File: src/rtl/keypad_scanner.sv
// 4x4 hex keypad scanner: one-cold column drive, synchronized row sense,
// full-matrix debounce with ghost rejection and one-shot b_0..b_f key pulses.
module keypad_scanner #(
    parameter int SCAN_DIV       = 256,
    parameter int DEBOUNCE_SCANS = 4
) (
    input  logic       clk,
    input  logic       rst_n,
    output logic [3:0] col_n,
    input  logic [3:0] row_n,
    output logic       b_0,
    output logic       b_1,
    output logic       b_2,
    output logic       b_3,
    output logic       b_4,
    output logic       b_5,
    output logic       b_6,
    output logic       b_7,
    output logic       b_8,
    output logic       b_9,
    output logic       b_a,
    output logic       b_b,
    output logic       b_c,
    output logic       b_d,
    output logic       b_e,
    output logic       b_f,
    output logic       keyDown,
    output logic [3:0] keyCode
);

    localparam int         DIV_W = $clog2(SCAN_DIV);
    localparam logic [3:0] DEB   = 4'(DEBOUNCE_SCANS);

    typedef enum logic [1:0] {CLS_NONE, CLS_ONE, CLS_MULTI} cls_e;
    typedef enum logic {ST_IDLE, ST_HELD} state_e;

    logic [3:0]       sync1_q, sync2_q;
    logic [DIV_W-1:0] div_q, div_d;
    logic [1:0]       col_q, col_d;
    logic [3:0]       col_n_q, col_n_d;
    logic [15:0]      snap_q, snap_d;
    cls_e             prev_cls_q, prev_cls_d;
    logic [3:0]       prev_code_q, prev_code_d;
    logic [3:0]       stable_q, stable_d;
    state_e           state_q, state_d;
    logic [3:0]       code_q, code_d;
    logic [15:0]      pulse_q, pulse_d;

    logic        sample, scan_end, same;
    logic [4:0]  ones;
    logic [3:0]  key;
    cls_e        cls;

    always_ff @(posedge clk or negedge rst_n) begin
        if (!rst_n) begin
            sync1_q     <= '1;
            sync2_q     <= '1;
            div_q       <= '0;
            col_q       <= '0;
            col_n_q     <= 4'b1110;
            snap_q      <= '0;
            prev_cls_q  <= CLS_NONE;
            prev_code_q <= '0;
            stable_q    <= '0;
            state_q     <= ST_IDLE;
            code_q      <= '0;
            pulse_q     <= '0;
        end else begin
            sync1_q     <= row_n;
            sync2_q     <= sync1_q;
            div_q       <= div_d;
            col_q       <= col_d;
            col_n_q     <= col_n_d;
            snap_q      <= snap_d;
            prev_cls_q  <= prev_cls_d;
            prev_code_q <= prev_code_d;
            stable_q    <= stable_d;
            state_q     <= state_d;
            code_q      <= code_d;
            pulse_q     <= pulse_d;
        end
    end

    always_comb begin
        sample   = (div_q == DIV_W'(SCAN_DIV - 1));
        scan_end = sample && (col_q == 2'd3);
        div_d    = sample ? '0 : div_q + DIV_W'(1);
        col_d    = sample ? col_q + 2'd1 : col_q;
        col_n_d  = sample ? {col_n_q[2:0], col_n_q[3]} : col_n_q;

        snap_d = snap_q;
        if (sample) begin
            snap_d[{2'd0, col_q}] = ~sync2_q[0];
            snap_d[{2'd1, col_q}] = ~sync2_q[1];
            snap_d[{2'd2, col_q}] = ~sync2_q[2];
            snap_d[{2'd3, col_q}] = ~sync2_q[3];
        end

        // Classify the snapshot as it will stand after the column-3 sample,
        // so every scanDone-cycle output can be registered at that same edge.
        ones = '0;
        key  = '0;
        for (int unsigned i = 0; i < 16; i++) begin
            if (snap_d[i]) begin
                ones = ones + 5'd1;
                key  = 4'(i);
            end
        end
        if (ones == 5'd0)      cls = CLS_NONE;
        else if (ones == 5'd1) cls = CLS_ONE;
        else                   cls = CLS_MULTI;
        same = (cls == prev_cls_q) && ((cls != CLS_ONE) || (key == prev_code_q));

        prev_cls_d  = prev_cls_q;
        prev_code_d = prev_code_q;
        stable_d    = stable_q;
        state_d     = state_q;
        code_d      = code_q;
        pulse_d     = '0;

        if (scan_end) begin
            if (same) begin
                stable_d = (stable_q == DEB) ? stable_q : stable_q + 4'd1;
            end else begin
                stable_d    = 4'd1;
                prev_cls_d  = cls;
                prev_code_d = key;
            end
            if (stable_d == DEB) begin
                case (state_q)
                    ST_IDLE: if (cls == CLS_ONE) begin
                        state_d      = ST_HELD;
                        code_d       = key;
                        pulse_d[key] = 1'b1;
                    end
                    ST_HELD: if (cls == CLS_NONE) state_d = ST_IDLE;
                    default: state_d = ST_IDLE;
                endcase
            end
        end
    end

    assign col_n   = col_n_q;
    assign keyDown = (state_q == ST_HELD);
    assign keyCode = code_q;
    assign {b_f, b_e, b_d, b_c, b_b, b_a, b_9, b_8,
            b_7, b_6, b_5, b_4, b_3, b_2, b_1, b_0} = pulse_q;

endmodule
File: config.mk
export PLATFORM = ihp-sg13g2
export DESIGN_NAME = keypad_scanner
export DESIGN_NICKNAME = d
export VERILOG_FILES = /design/src/rtl/keypad_scanner.sv
export SDC_FILE = /design/constraint.sdc
export NUM_CORES = 1
export LEC_CHECK = 0
export BUFFER_PORTS_ARGS = -buffer_cell sg13g2_buf_2
export CAP_MARGIN = 10
export CORE_ASPECT_RATIO = 2
export CORE_MARGIN = 20
export CORE_UTILIZATION = 62
export CTS_BUF_LIST = sg13g2_buf_8
export CTS_CLUSTER_DIAMETER = 40
export CTS_CLUSTER_SIZE = 5
export DETAILED_ROUTE_END_ITERATION = 8
export PLACE_DENSITY = 0.92
export SYNTH_ARGS = -nofsm -noshare
export SYNTH_HDL_FRONTEND = slang
export SYNTH_SLANG_ARGS = --single-unit
export TNS_END_PERCENT = 20
File: constraint.sdc
create_clock -name clk -period 3.55 [get_ports clk]
set_input_delay 0.71 -clock clk [delete_from_list [all_inputs] [get_ports clk]]
set_output_delay 0.71 -clock clk [all_outputs]
set_load 0.02 [all_outputs]
==> results.md, run 1 <==
* Crit start category: register
* Die Wd at 116.6 um
* GRT overflow at 0
* P_int at 1411 uW
* Initial antenna violation count at 0
* Pwr Density at 205.7 nW/um2
* Synth Instances at 442
* IO Port Bufs at 30
* Clock Path Buffers at 2
* Final Max Tran Viols at 0
* CTS tree: done
* ANT cells at 0
* Min Hold Slack at 0.1916 ns
* Vias at 3633
* Area after DPL at 7475 um2
* Switching Share at 0.1408
* Largest net degree at the start of global routing at 17
* Netlist cell types at 34
* Max-cap violations at 0
* Design area at 7987 um2
* Most used DFF post-synth: dfrbpq_1
* Syn_area_per_cell at 16.48 um2
* Remaining DRCs at 0
* Post-DP HPWL at 10.99 mm
* Initial DRC count at 364
* Mean routed wirelength per cell at 28.13 um
* Synth top area cells: dfrbpq_1 46%, mux2_1 8.2%, xnor2_1 4.4%
* Clock power share at 0.348
* Vias in the first global route at 3306
* Post-synth top area cell: dfrbpq_1
* Vias per cell at 7.194
* F_max at 299.9 MHz
* Row count at 39
* GR Util All Layers at 0.09128
* NetSw at 231.3 uW
* Die H at 193.3 um
* Syn-to-layout area delta at 9.639%
* Well-Tap Cells at 0
* CP Data Required Time at 3.61 ns
* CP endpoint kind: register
* Max-fanout violation count at 1
* Clock transition at path regs at 0.03 ns
* Fin. Hold Viols at 0
* Share of cells above drive strength 1 at 0.1129
* Max rail drop VDD at 0.003071 V
* Synth Cell Area at 7285 um2
* Register bit total from synthesis at 69
* Worst hold path class: register to register
* Leak pwr at 0.2624 uW
* CP Data Arrival Time at 3.39 ns
* # IOs at 31
* First-pass GRT wire length at 22.35 mm
* Period minus WS final at 3.335 ns
* DRT Wirelength at 14.21 mm
* Placed cell count at 472
* Share of the synthesized area in the top cell type at 0.4640
* Skew-Pair Late Insertion Delay at 0.23 ns
* CP Cell Sequence: nand4_1, buf_4, buf_1, nor4_2, buf_1, nor2_1, a21oi_2, inv_1, or4_1, nor4_1, o21ai_1, o21ai_1, nand4_1, a21oi_1, nor2b_1, or4_1, buf_1, nor4_1
* Most used cell, CP: buf_1
* Die area at 22550 um2
* Crit path max fanout at 7
* Core box area at 11250 um2
* Most frequent cell after synthesis: dfrbpq_1
* Commonest cells in the netlist: 69 x dfrbpq_1, 38 x nor2_1, 33 x mux2_1, 28 x nand2_1, 27 x inv_1
* CP max stage cell: or4_1
* Clock Sinks at 69
* Count of final setup violators at 0
* Comb pwr share at 0.012
* CTS buffer count at 17
* Final Cycle Share at 0.9393
* Nets at 502
* Status: complete, but fails checks
* Hold_buf cts at 0
* Slew margin rel. at 0.8589
* H-tree depth at 4
* Sequential group share of total power at 0.640
* GP Congestion at 0.5004
* Syn. warnings at 1
* Violated checks: max-fanout violations
* CP peak stage delay at 0.31 ns
* Least-Margin Pin Slew at 0.3539 ns
* Final Skew at 0.005944 ns
* Fin cells at 505
* Clock tree root buffer cell: buf_8
* Seq/Total Area, Yosys at 0.4640
* Fin Setup TNS at 0 ns
* Syn_nets at 448
* Starting Density at 0.6475
* DRT antenna net count at 0
* Drt pass-1 iters at 5
* Crit Path Category: register to register
worst max-delay path: cells and delay by family (launching register included):
kind / cells / cell delay, ns
buf+inv: 5 / 0.81
flops: 1 / 0.23
simple gates: 9 / 1.63
compound gates: 4 / 0.49
cell usage in the layout, fill, tap and decap left out, types with 3 or more instances in the layout:
master	synthesis	layout
o21ai_1	23	23
nand4_1	8	8
a21o_1	4	4
or3_1	4	4
xor2_1	5	5
nor3_1	22	22
and2_1	11	11
inv_1	27	38
buf_8	3	17
dfrbpq_1	69	69
a221oi_1	10	10
nor2_1	38	38
nand2_1	28	28
buf_2	2	30
or2_1	8	8
a22oi_1	5	5
xnor2_1	22	22
nor4_2	4	4
nand3_1	13	13
and3_1	3	3
buf_1	26	38
nor4_1	22	22
or4_1	4	4
mux2_1	33	33
nand2b_1	7	7
nor2b_1	12	12
a21oi_1	17	17
per-stage QoR:
stage                     total power (uW)  utilization  setup slack, ns
after floorplan                       1065            -           0.8889
after global routing                  1682       0.7099        -0.004877
after detailed placement              1080       0.6644           0.1475
after global placement                1079       0.6644           0.3756
after CTS                             1650       0.7054           0.1082
final                                 1643       0.7099           0.2154
per-layer routing:
layer | vias to the layer above | track usage | routed length (um)
Metal1 | 1713 | - | -
Metal2 | 1630 | 0.2692 | 7486
Metal4 | 0 | 0.03032 | 2220
Metal5 | - | 0 | 0
Metal3 | 290 | 0.09581 | 4499
sequential cells by signal, indices dropped and copies added (netlist names):
register     count
keyDown          1
stable_q         4
col_q            2
prev_cls_q       2
col_n            4
div_q            8
prev_code_q      4
keyCode          4
snap_q          16
sync2_q          4
pulse_q         16
sync1_q          4
power groups by stage:
stage               clock [uW]  sequential [uW]  combinational [uW]
floorplan                    0             1060                6.46
global placement             0             1060                18.4
detailed placement           0             1060                19.3
CTS                        579             1050                19.5
global route               609             1050                21.1
finish                     572             1050                19.4
timing repair:
| action | CTS | global route |
|---|---|---|
| gates resized for setup | 0 | 0 |
| endpoints found under the setup margin | 0 | 18 |
| setup buffers | 0 | 5 |
final timing paths:
kind	startpoint	endpoint	slack (ns)	cells after the start
hold reg to reg	sync1_q[2]	sync2_q[2]	0.19	0
setup reg to reg	div_q[4]	pulse_q[2]	0.22	18
hold / removal	sync1_q[2]	sync2_q[2]	0.19	0
min in group asynchronous	rst_n	prev_code_q[1]	0.74	1
setup / recovery	div_q[4]	pulse_q[2]	0.22	18
max in group asynchronous	rst_n	col_n[3]	2.12	4
kinds of logic after synthesis:
logic type,share of synthesized area
AO/OA/AOI/OAI,0.08615
XOR/XNOR,0.05380
buffers and inverters,0.06625
flip-flops,0.4640
multiplexers,0.08493
AND/OR/NAND/NOR,0.2448
final cells by class:
| cell class | instances | area, um2 |
|---|---|---|
| Clock buffer | 17 | 401.0 |
| Timing Repair Buffer | 70 | 577.0 |
| Inverter | 27 | 147.0 |
| Sequential cell | 69 | 3380 |
| Clock inverter | 11 | 59.88 |
| Multi-Input combinational cell | 311 | 3422 |
| Fill cell | 463 | 3264 |
Power figures use the tool's default switching activity.
==> run 2, diff against run 1 <==
--- a/config.mk
+++ b/config.mk
@@ -5,16 +5,18 @@
 export SDC_FILE = /design/constraint.sdc
 export NUM_CORES = 1
 export LEC_CHECK = 0
+export ABC_AREA = 1
 export BUFFER_PORTS_ARGS = -buffer_cell sg13g2_buf_2
 export CAP_MARGIN = 10
 export CORE_ASPECT_RATIO = 2
 export CORE_MARGIN = 20
-export CORE_UTILIZATION = 62
+export CORE_UTILIZATION = 60
 export CTS_BUF_LIST = sg13g2_buf_8
 export CTS_CLUSTER_DIAMETER = 40
 export CTS_CLUSTER_SIZE = 5
 export DETAILED_ROUTE_END_ITERATION = 8
-export PLACE_DENSITY = 0.92
+export PLACE_DENSITY = 0.91
+export SKIP_CTS_REPAIR_TIMING = 1
 export SYNTH_ARGS = -nofsm -noshare
 export SYNTH_HDL_FRONTEND = slang
 export SYNTH_SLANG_ARGS = --single-unit
==> results.md, run 2 <==
* Status: complete, but fails checks (unchanged)
* Violated checks: max-fanout violations, negative setup slack (was max-fanout violations)
* Final Cycle Share at 1.084 (was 0.9393)
* Syn_area_per_cell at 16.15 um2 (was 16.48 um2)
* Skew-Pair Late Insertion Delay at 0.23 ns (about the same)
* Setup ws final at -0.2989 ns (was 0.2154 ns)
* Layout Utilization at 0.7441 (was 0.7099)
* Nets at 464 (was 502)
* Initial antenna violation count at 0 (unchanged)
* CP peak stage delay at 0.20 ns (was 0.31 ns)
* Syn-to-layout area delta at 18.41% (was 9.639%)
* Compound-gate portion of the synthesized area at 0.07508 (was 0.08615)
* Largest registers: pulse_q (16), snap_q (16), div_q (8) (unchanged)
* Starting Density at 0.6284 (was 0.6475)
* Period minus WS final at 3.849 ns (was 3.335 ns)
* Drt pass-1 iters at 4 (was 5)
* WHS Endpoint: sync2_q[2] (unchanged)
* Row count at 36 (was 39)
* R2r setup slk at -0.30 ns (was 0.22 ns)
* Worst hold start: sync1_q[2] (unchanged)
* GRT overflow at 0 (unchanged)
* Crit path max fanout at 7 (unchanged)
* Pwr Density at 231.2 nW/um2 (was 205.7 nW/um2)
* GR Util All Layers at 0.07655 (was 0.09128)
* Clock Path Buffers at 2 (unchanged)
* Most frequent cell after synthesis: dfrbpq_1 (unchanged)
* Placed cell count at 422 (was 472)
* Largest net degree at the start of global routing at 17 (unchanged)
* Final Max Tran Viols at 0 (unchanged)
* CP max stage cell: dfrbpq_2 (was or4_1)
* CP Data Required Time at 3.63 ns (was 3.61 ns)
* Post-synthesis xor/xnor area fraction at 0.02664 (was 0.05380)
* Count of final setup violators at 26 (was 0)
* Hold path cells at 0 (unchanged)
* Share of the synthesized area in the top cell type at 0.5640 (was 0.4640)
* Critical path's top delay family: simple AND/OR/NAND/NOR gates (unchanged)
* Register area at 3384 um2 (was 3380 um2)
* Crit start category: register (unchanged)
* # IOs at 31 (unchanged)
* Post-DP HPWL at 7.951 mm (was 10.99 mm)
* Well-Tap Cells at 0 (unchanged)
* Synth top area cells: dfrbpq_1 56%, nand2_1 8.1%, nand3_1 4.8% (was dfrbpq_1 46%, mux2_1 8.2%, xnor2_1 4.4%)
* Final Skew at 0.006857 ns (was 0.005944 ns)
* GP Congestion at 0.4792 (was 0.5004)
* First-pass GRT wire length at 16.50 mm (was 22.35 mm)
* Crit path buf inv count at 2 (was 5)
* CP endpoint kind: register (unchanged)
* Clock transition at path regs at 0.03 ns (about the same)
* Vias at 2959 (was 3633)
* Multi-input gate area at 2388 um2 (was 3422 um2)
* Share of cells above drive strength 1 at 0.2291 (was 0.1129)
* H-tree depth at 4 (unchanged)
* Least-Margin Pin Slew at 0.3432 ns (was 0.3539 ns)
* CP Data Arrival Time at 3.93 ns (was 3.39 ns)
* Clock tree root buffer cell: buf_8 (unchanged)
* # fillers at 367 (was 463)
* Crit Path Category: register to register (unchanged)
* Reg2reg start: div_q[0] (was div_q[4])
* Seq/Total Area, Yosys at 0.5640 (was 0.4640)
* Max-cap violations at 0 (unchanged)
* Register bit total from synthesis at 69 (unchanged)
* Leak pwr at 0.2087 uW (was 0.2624 uW)
* Vias per cell at 6.336 (was 7.194)
* Synth Cell Area at 5993 um2 (was 7285 um2)
* CTS buffer count at 17 (unchanged)
* Max-fanout violation count at 1 (unchanged)
* Largest family of logic cells by synthesized area: simple AND/OR/NAND/NOR gates (unchanged)
* Simple-Gate Fraction of Synth Area at 0.2782 (was 0.2448)
* Fin. Hold Viols at 0 (unchanged)
* Slew margin rel. at 0.8631 (was 0.8589)
* Initial DRC count at 290 (was 364)
* Synth Instances at 371 (was 442)
* CTS tree: done (unchanged)
* Mux contribution to synthesized area at 0.003028 (was 0.08493)
* Netlist cell types at 26 (was 34)
* DRT antenna net count at 0 (unchanged)
* Remaining DRCs at 0 (unchanged)
* Post-synth top area cell: dfrbpq_1 (unchanged)
* Fin cells at 467 (was 505)
* Max rail drop VDD at 0.002059 V (was 0.003071 V)
* Die H at 181.3 um (was 193.3 um)
* Syn. warnings at 1 (unchanged)
* Core box area at 9536 um2 (was 11250 um2)
* DRT Wirelength at 11.31 mm (was 14.21 mm)
* Clock Sinks at 69 (unchanged)
* Most common cell after layout, fill and taps aside: dfrbpq_1 (unchanged)
* Most used DFF post-synth: dfrbpq_1 (unchanged)
* Worst hold path class: register to register (unchanged)
* Commonest cells in the netlist: 69 x dfrbpq_1, 67 x nand2_1, 43 x inv_1, 32 x nand3_1, 28 x nor2_1 (was 69 x dfrbpq_1, 38 x nor2_1, 33 x mux2_1, 28 x nand2_1, 27 x inv_1)
* Reg-to-Reg End: pulse_q[14] (was pulse_q[2])
* Die area at 20070 um2 (was 22550 um2)
* Mean routed wirelength per cell at 24.22 um (was 28.13 um)
* ANT cells at 0 (unchanged)
* Die Wd at 110.7 um (was 116.6 um)
* Most used cell, CP: nand3_1 (was buf_1)
* Most frequent cells in the layout: 67 x dfrbpq_1, 58 x nand2_1, 53 x inv_1, 39 x buf_1, 34 x buf_2 (was 69 x dfrbpq_1, 38 x inv_1, 38 x nor2_1, 38 x buf_1, 33 x mux2_1)
* R2R cell count at 34 (was 18)
* Syn_nets at 377 (was 448)
* F_max at 259.8 MHz (was 299.9 MHz)
* IO Port Bufs at 30 (unchanged)
* Total power at 1640 uW (was 1643 uW)
* Vias in the first global route at 2546 (was 3306)
* RSZ-0062 raised after global routing: yes
[run 2: changes by cell type in the layout (fill, tap and decap cells not counted), sizes merged, moves of 9 or more]
cell | before | now
a221oi | 10 | 0
and2 | 11 | 1
xnor2 | 22 | 8
nor4 | 26 | 0
nand2 | 29 | 88
nor2b | 12 | 3
nand3 | 13 | 32
mux2 | 34 | 1
inv | 38 | 55
[run 2: worst max-delay path by stage]
stage | startpoint | depth (start not counted) | endpoint
3_5_place_dp | div_q[0] | 37 | pulse_q[12]
3_3_place_gp | div_q[0] | 35 | pulse_q[12]
4_1_cts | div_q[0] | 37 | pulse_q[12]
6_report | div_q[0] | 34 | pulse_q[14]
2_1_floorplan | div_q[0] | 40 | pulse_q[12]
5_1_grt | div_q[0] | 32 | pulse_q[14]
[run 2: cell type report]
| class | count | area share |
|---|---|---|
| clock buffers | 17 | 0.05651 |
| multi-input cells | 251 | 0.3365 |
| inverters | 44 | 0.03426 |
| repair buffers | 75 | 0.08745 |
| clock inverters | 11 | 0.008438 |
| flip-flops and latches | 69 | 0.4769 |
[run 2: metal layers]
| metal | wire length, um | vias to the layer above | GRT usage | part of all wire |
|---|---|---|---|---|
| Metal1 | - | 1441 | - | - |
| Metal2 | 6724 | 1352 | 0.2402 | 0.59 |
| Metal3 | 3524 | 166 | 0.08250 | 0.31 |
| Metal4 | 1062 | 0 | 0.004493 | 0.094 |
| Metal5 | 0 | - | 0 | 0 |
[run 2: logic make-up after synthesis]
logic type / count (synthesis)
and+or+nand+nor: 192
DFF: 69
buffers and inverters: 51
AOI/OAI and AO/OA: 47
xor gates and xnor gates: 11
muxes: 1
[run 2: power by group]
part	switching (uW)	internal, uW	total [uW]
Clock	217	357	574
Sequential	0.788	1050	1050
Combinational	12.6	3.42	16.1
Total	231	1410	1640
[run 2: worst reg2reg max path: cells and delay by family (launching register included)]
| kind | cells | stage delay (ns) |
|---|---|---|
| buffers and inverters | 2 | 0.31 |
| DFF | 1 | 0.20 |
| and+or+nand+nor | 32 | 3.20 |
[run 2: per-stage QoR]
step	setup WS [ns]	TNS, ns	hold WS (ns)	instance area [um2]
2_1_floorplan	0.2810	0	0.1836	5993
3_3_place_gp	0.07480	0	0.1840	6394
3_5_place_dp	-0.2177	-3.872	0.1842	6394
4_1_cts	-0.3372	-6.946	0.1918	6855
5_1_grt	-0.6468	-15.54	0.1955	7096
6_report	-0.2989	-5.762	0.1917	7096
==> run 3, diff against run 2 <==
--- a/config.mk
+++ b/config.mk
@@ -10,12 +10,12 @@
 export CAP_MARGIN = 10
 export CORE_ASPECT_RATIO = 2
 export CORE_MARGIN = 20
-export CORE_UTILIZATION = 60
+export CORE_UTILIZATION = 25
 export CTS_BUF_LIST = sg13g2_buf_8
 export CTS_CLUSTER_DIAMETER = 40
 export CTS_CLUSTER_SIZE = 5
 export DETAILED_ROUTE_END_ITERATION = 8
-export PLACE_DENSITY = 0.91
+export PLACE_DENSITY = 0.49
 export SKIP_CTS_REPAIR_TIMING = 1
 export SYNTH_ARGS = -nofsm -noshare
 export SYNTH_HDL_FRONTEND = slang
==> results.md, run 3 (synthesis results as in run 2) <==
* GR Util All Layers at 0.04066 (was 0.07655)
* Most frequent cells in the layout: 66 x dfrbpq_1, 55 x nand2_1, 54 x inv_1, 36 x buf_2, 34 x buf_1 (was 67 x dfrbpq_1, 58 x nand2_1, 53 x inv_1, 39 x buf_1, 34 x buf_2)
* First-pass GRT wire length at 16.98 mm (was 16.50 mm)
* Slew margin rel. at 0.8772 (was 0.8631)
* Count of final setup violators at 2 (was 26)
* Share of cells above drive strength 1 at 0.2575 (was 0.2291)
* RSZ-0062 raised after global routing: yes (unchanged)
* Largest net degree at the start of global routing at 17 (unchanged)
* CP max stage cell: nand3_1 (was dfrbpq_2)
* Post-DP HPWL at 8.388 mm (was 7.951 mm)
* CP peak stage delay at 0.19 ns (was 0.20 ns)
* Pwr Density at 230.3 nW/um2 (was 231.2 nW/um2)
* Clock Path Buffers at 2 (unchanged)
* Die area at 38710 um2 (was 20070 um2)
* Vias in the first global route at 2617 (was 2546)
* Syn-to-layout area delta at 19.47% (was 18.41%)
* CTS tree: done (unchanged)
* Violated checks: max-fanout violations, negative setup slack (unchanged)
* Initial DRC count at 95 (was 290)
* GRT overflow at 0 (unchanged)
* Initial antenna violation count at 0 (unchanged)
* Hold path cells at 0 (unchanged)
* F_max at 280.8 MHz (was 259.8 MHz)
* Status: complete, but fails checks (unchanged)
* ANT cells at 0 (unchanged)
* Clock Sinks at 69 (unchanged)
* Skew-Pair Late Insertion Delay at 0.23 ns (about the same)
* Area after DPL at 6414 um2 (was 6394 um2)
* Mean routed wirelength per cell at 23.63 um (was 24.22 um)
* DRT antenna net count at 0 (unchanged)
* Max-fanout violation count at 1 (unchanged)
* Remaining DRCs at 0 (unchanged)
* Crit Path Category: register to register (unchanged)
* IO Port Bufs at 30 (unchanged)
* R2R cell count at 37 (was 34)
* GP Congestion at 0.4659 (was 0.4792)
* Worst hold start: sync1_q[3] (was sync1_q[2])
* Die Wd at 149.5 um (was 110.7 um)
* Final Cycle Share at 1.003 (was 1.084)
* Vias at 2629 (was 2959)
* Starting Density at 0.2553 (was 0.6284)
* DRT Wirelength at 11.01 mm (was 11.31 mm)
* Core box area at 23480 um2 (was 9536 um2)
* Fin. Hold Viols at 0 (unchanged)
* Reg2reg start: div_q[0] (unchanged)
* Leak pwr at 1.045 uW (was 0.2087 uW)
* Crit path max fanout at 8 (was 7)
* Die H at 259.0 um (was 181.3 um)
* R2r setup slk at -0.01 ns (was -0.30 ns)
* CP endpoint kind: register (unchanged)
* Period minus WS final at 3.561 ns (was 3.849 ns)
* Final Skew at 0.005716 ns (was 0.006857 ns)
* Most used cell, CP: nand2_2 (was nand3_1)
* Drt pass-1 iters at 4 (unchanged)
* Design area at 7160 um2 (was 7096 um2)
* Setup ws final at -0.01085 ns (was -0.2989 ns)
* Most common cell after layout, fill and taps aside: dfrbpq_1 (unchanged)
* Final Max Tran Viols at 0 (unchanged)
* H-tree depth at 4 (unchanged)
* # IOs at 31 (unchanged)
* CP Data Arrival Time at 3.64 ns (was 3.93 ns)
* Clock transition at path regs at 0.03 ns (about the same)
* Max-cap violations at 0 (unchanged)
* Row count at 57 (was 36)
* Worst hold path class: register to register (unchanged)
* CTS buffer count at 17 (unchanged)
* WHS Endpoint: sync2_q[3] (was sync2_q[2])
* CP Data Required Time at 3.63 ns (about the same)
* Nets at 463 (was 464)
* Max rail drop VDD at 0.002838 V (was 0.002059 V)
* Well-Tap Cells at 0 (unchanged)
* Clock tree root buffer cell: buf_8 (unchanged)
* Least-Margin Pin Slew at 0.3079 ns (was 0.3432 ns)
* Vias per cell at 5.642 (was 6.336)
* Reg-to-Reg End: pulse_q[4] (was pulse_q[14])
* Largest registers: pulse_q (16), snap_q (16), div_q (8) (unchanged)
* Crit start category: register (unchanged)
* Min Hold Slack at 0.1921 ns (was 0.1917 ns)
-- run 3: metal layers --
metal	GRT usage	wire length [um]
Metal3	0.05091	3795
Metal2	0.1198	7039
Metal4	0	176
Metal5	0	0
-- run 3: final cells by class --
class,count,area [um2]
Clock buffer,17,401.0
Multi-Input combinational cell,251,2440
Clock inverter,11,59.88
Fill cell,1600,16320
Inverter,44,241.3
Sequential cell,69,3386
Timing Repair Buffer,74,631.4
-- run 3: worst max-delay path by stage --
stage | start | slack (ns) | end
2_1_floorplan | div_q[0] | 0.28 | pulse_q[12]
4_1_cts | div_q[0] | -0.13 | keyCode[1]
3_3_place_gp | div_q[1] | 0.01 | pulse_q[12]
3_5_place_dp | div_q[0] | -0.09 | keyCode[1]
5_1_grt | div_q[0] | -0.37 | keyCode[1]
6_report | div_q[0] | -0.01 | pulse_q[4]
-- run 3: critical path: cells and delay by family, from the launching register on --
family	cells	cell delay, ns
flops	1	0.18
simple gates	35	2.98
buf+inv	2	0.28
-- run 3: through the flow --
step / worst slack [ns] / setup TNS, ns / instances / util / total power [uW]
final: -0.01085 / -0.01710 / 466 / 0.3050 / 1649
after global routing: -0.3683 / -8.500 / 466 / 0.3050 / 1704
after CTS: -0.1258 / -1.556 / 453 / 0.2928 / 1665
after detailed placement: -0.09492 / -0.7930 / 425 / 0.2732 / 1076
after global placement: 0.01335 / 0 / 425 / 0.2732 / 1075
after floorplan: 0.2810 / 0 / 371 / - / 1061
-- run 3: power breakdown --
part,internal (uW),switching [uW]
clock,357,224
sequential,1050,0.790
combinational,3.43,12.7
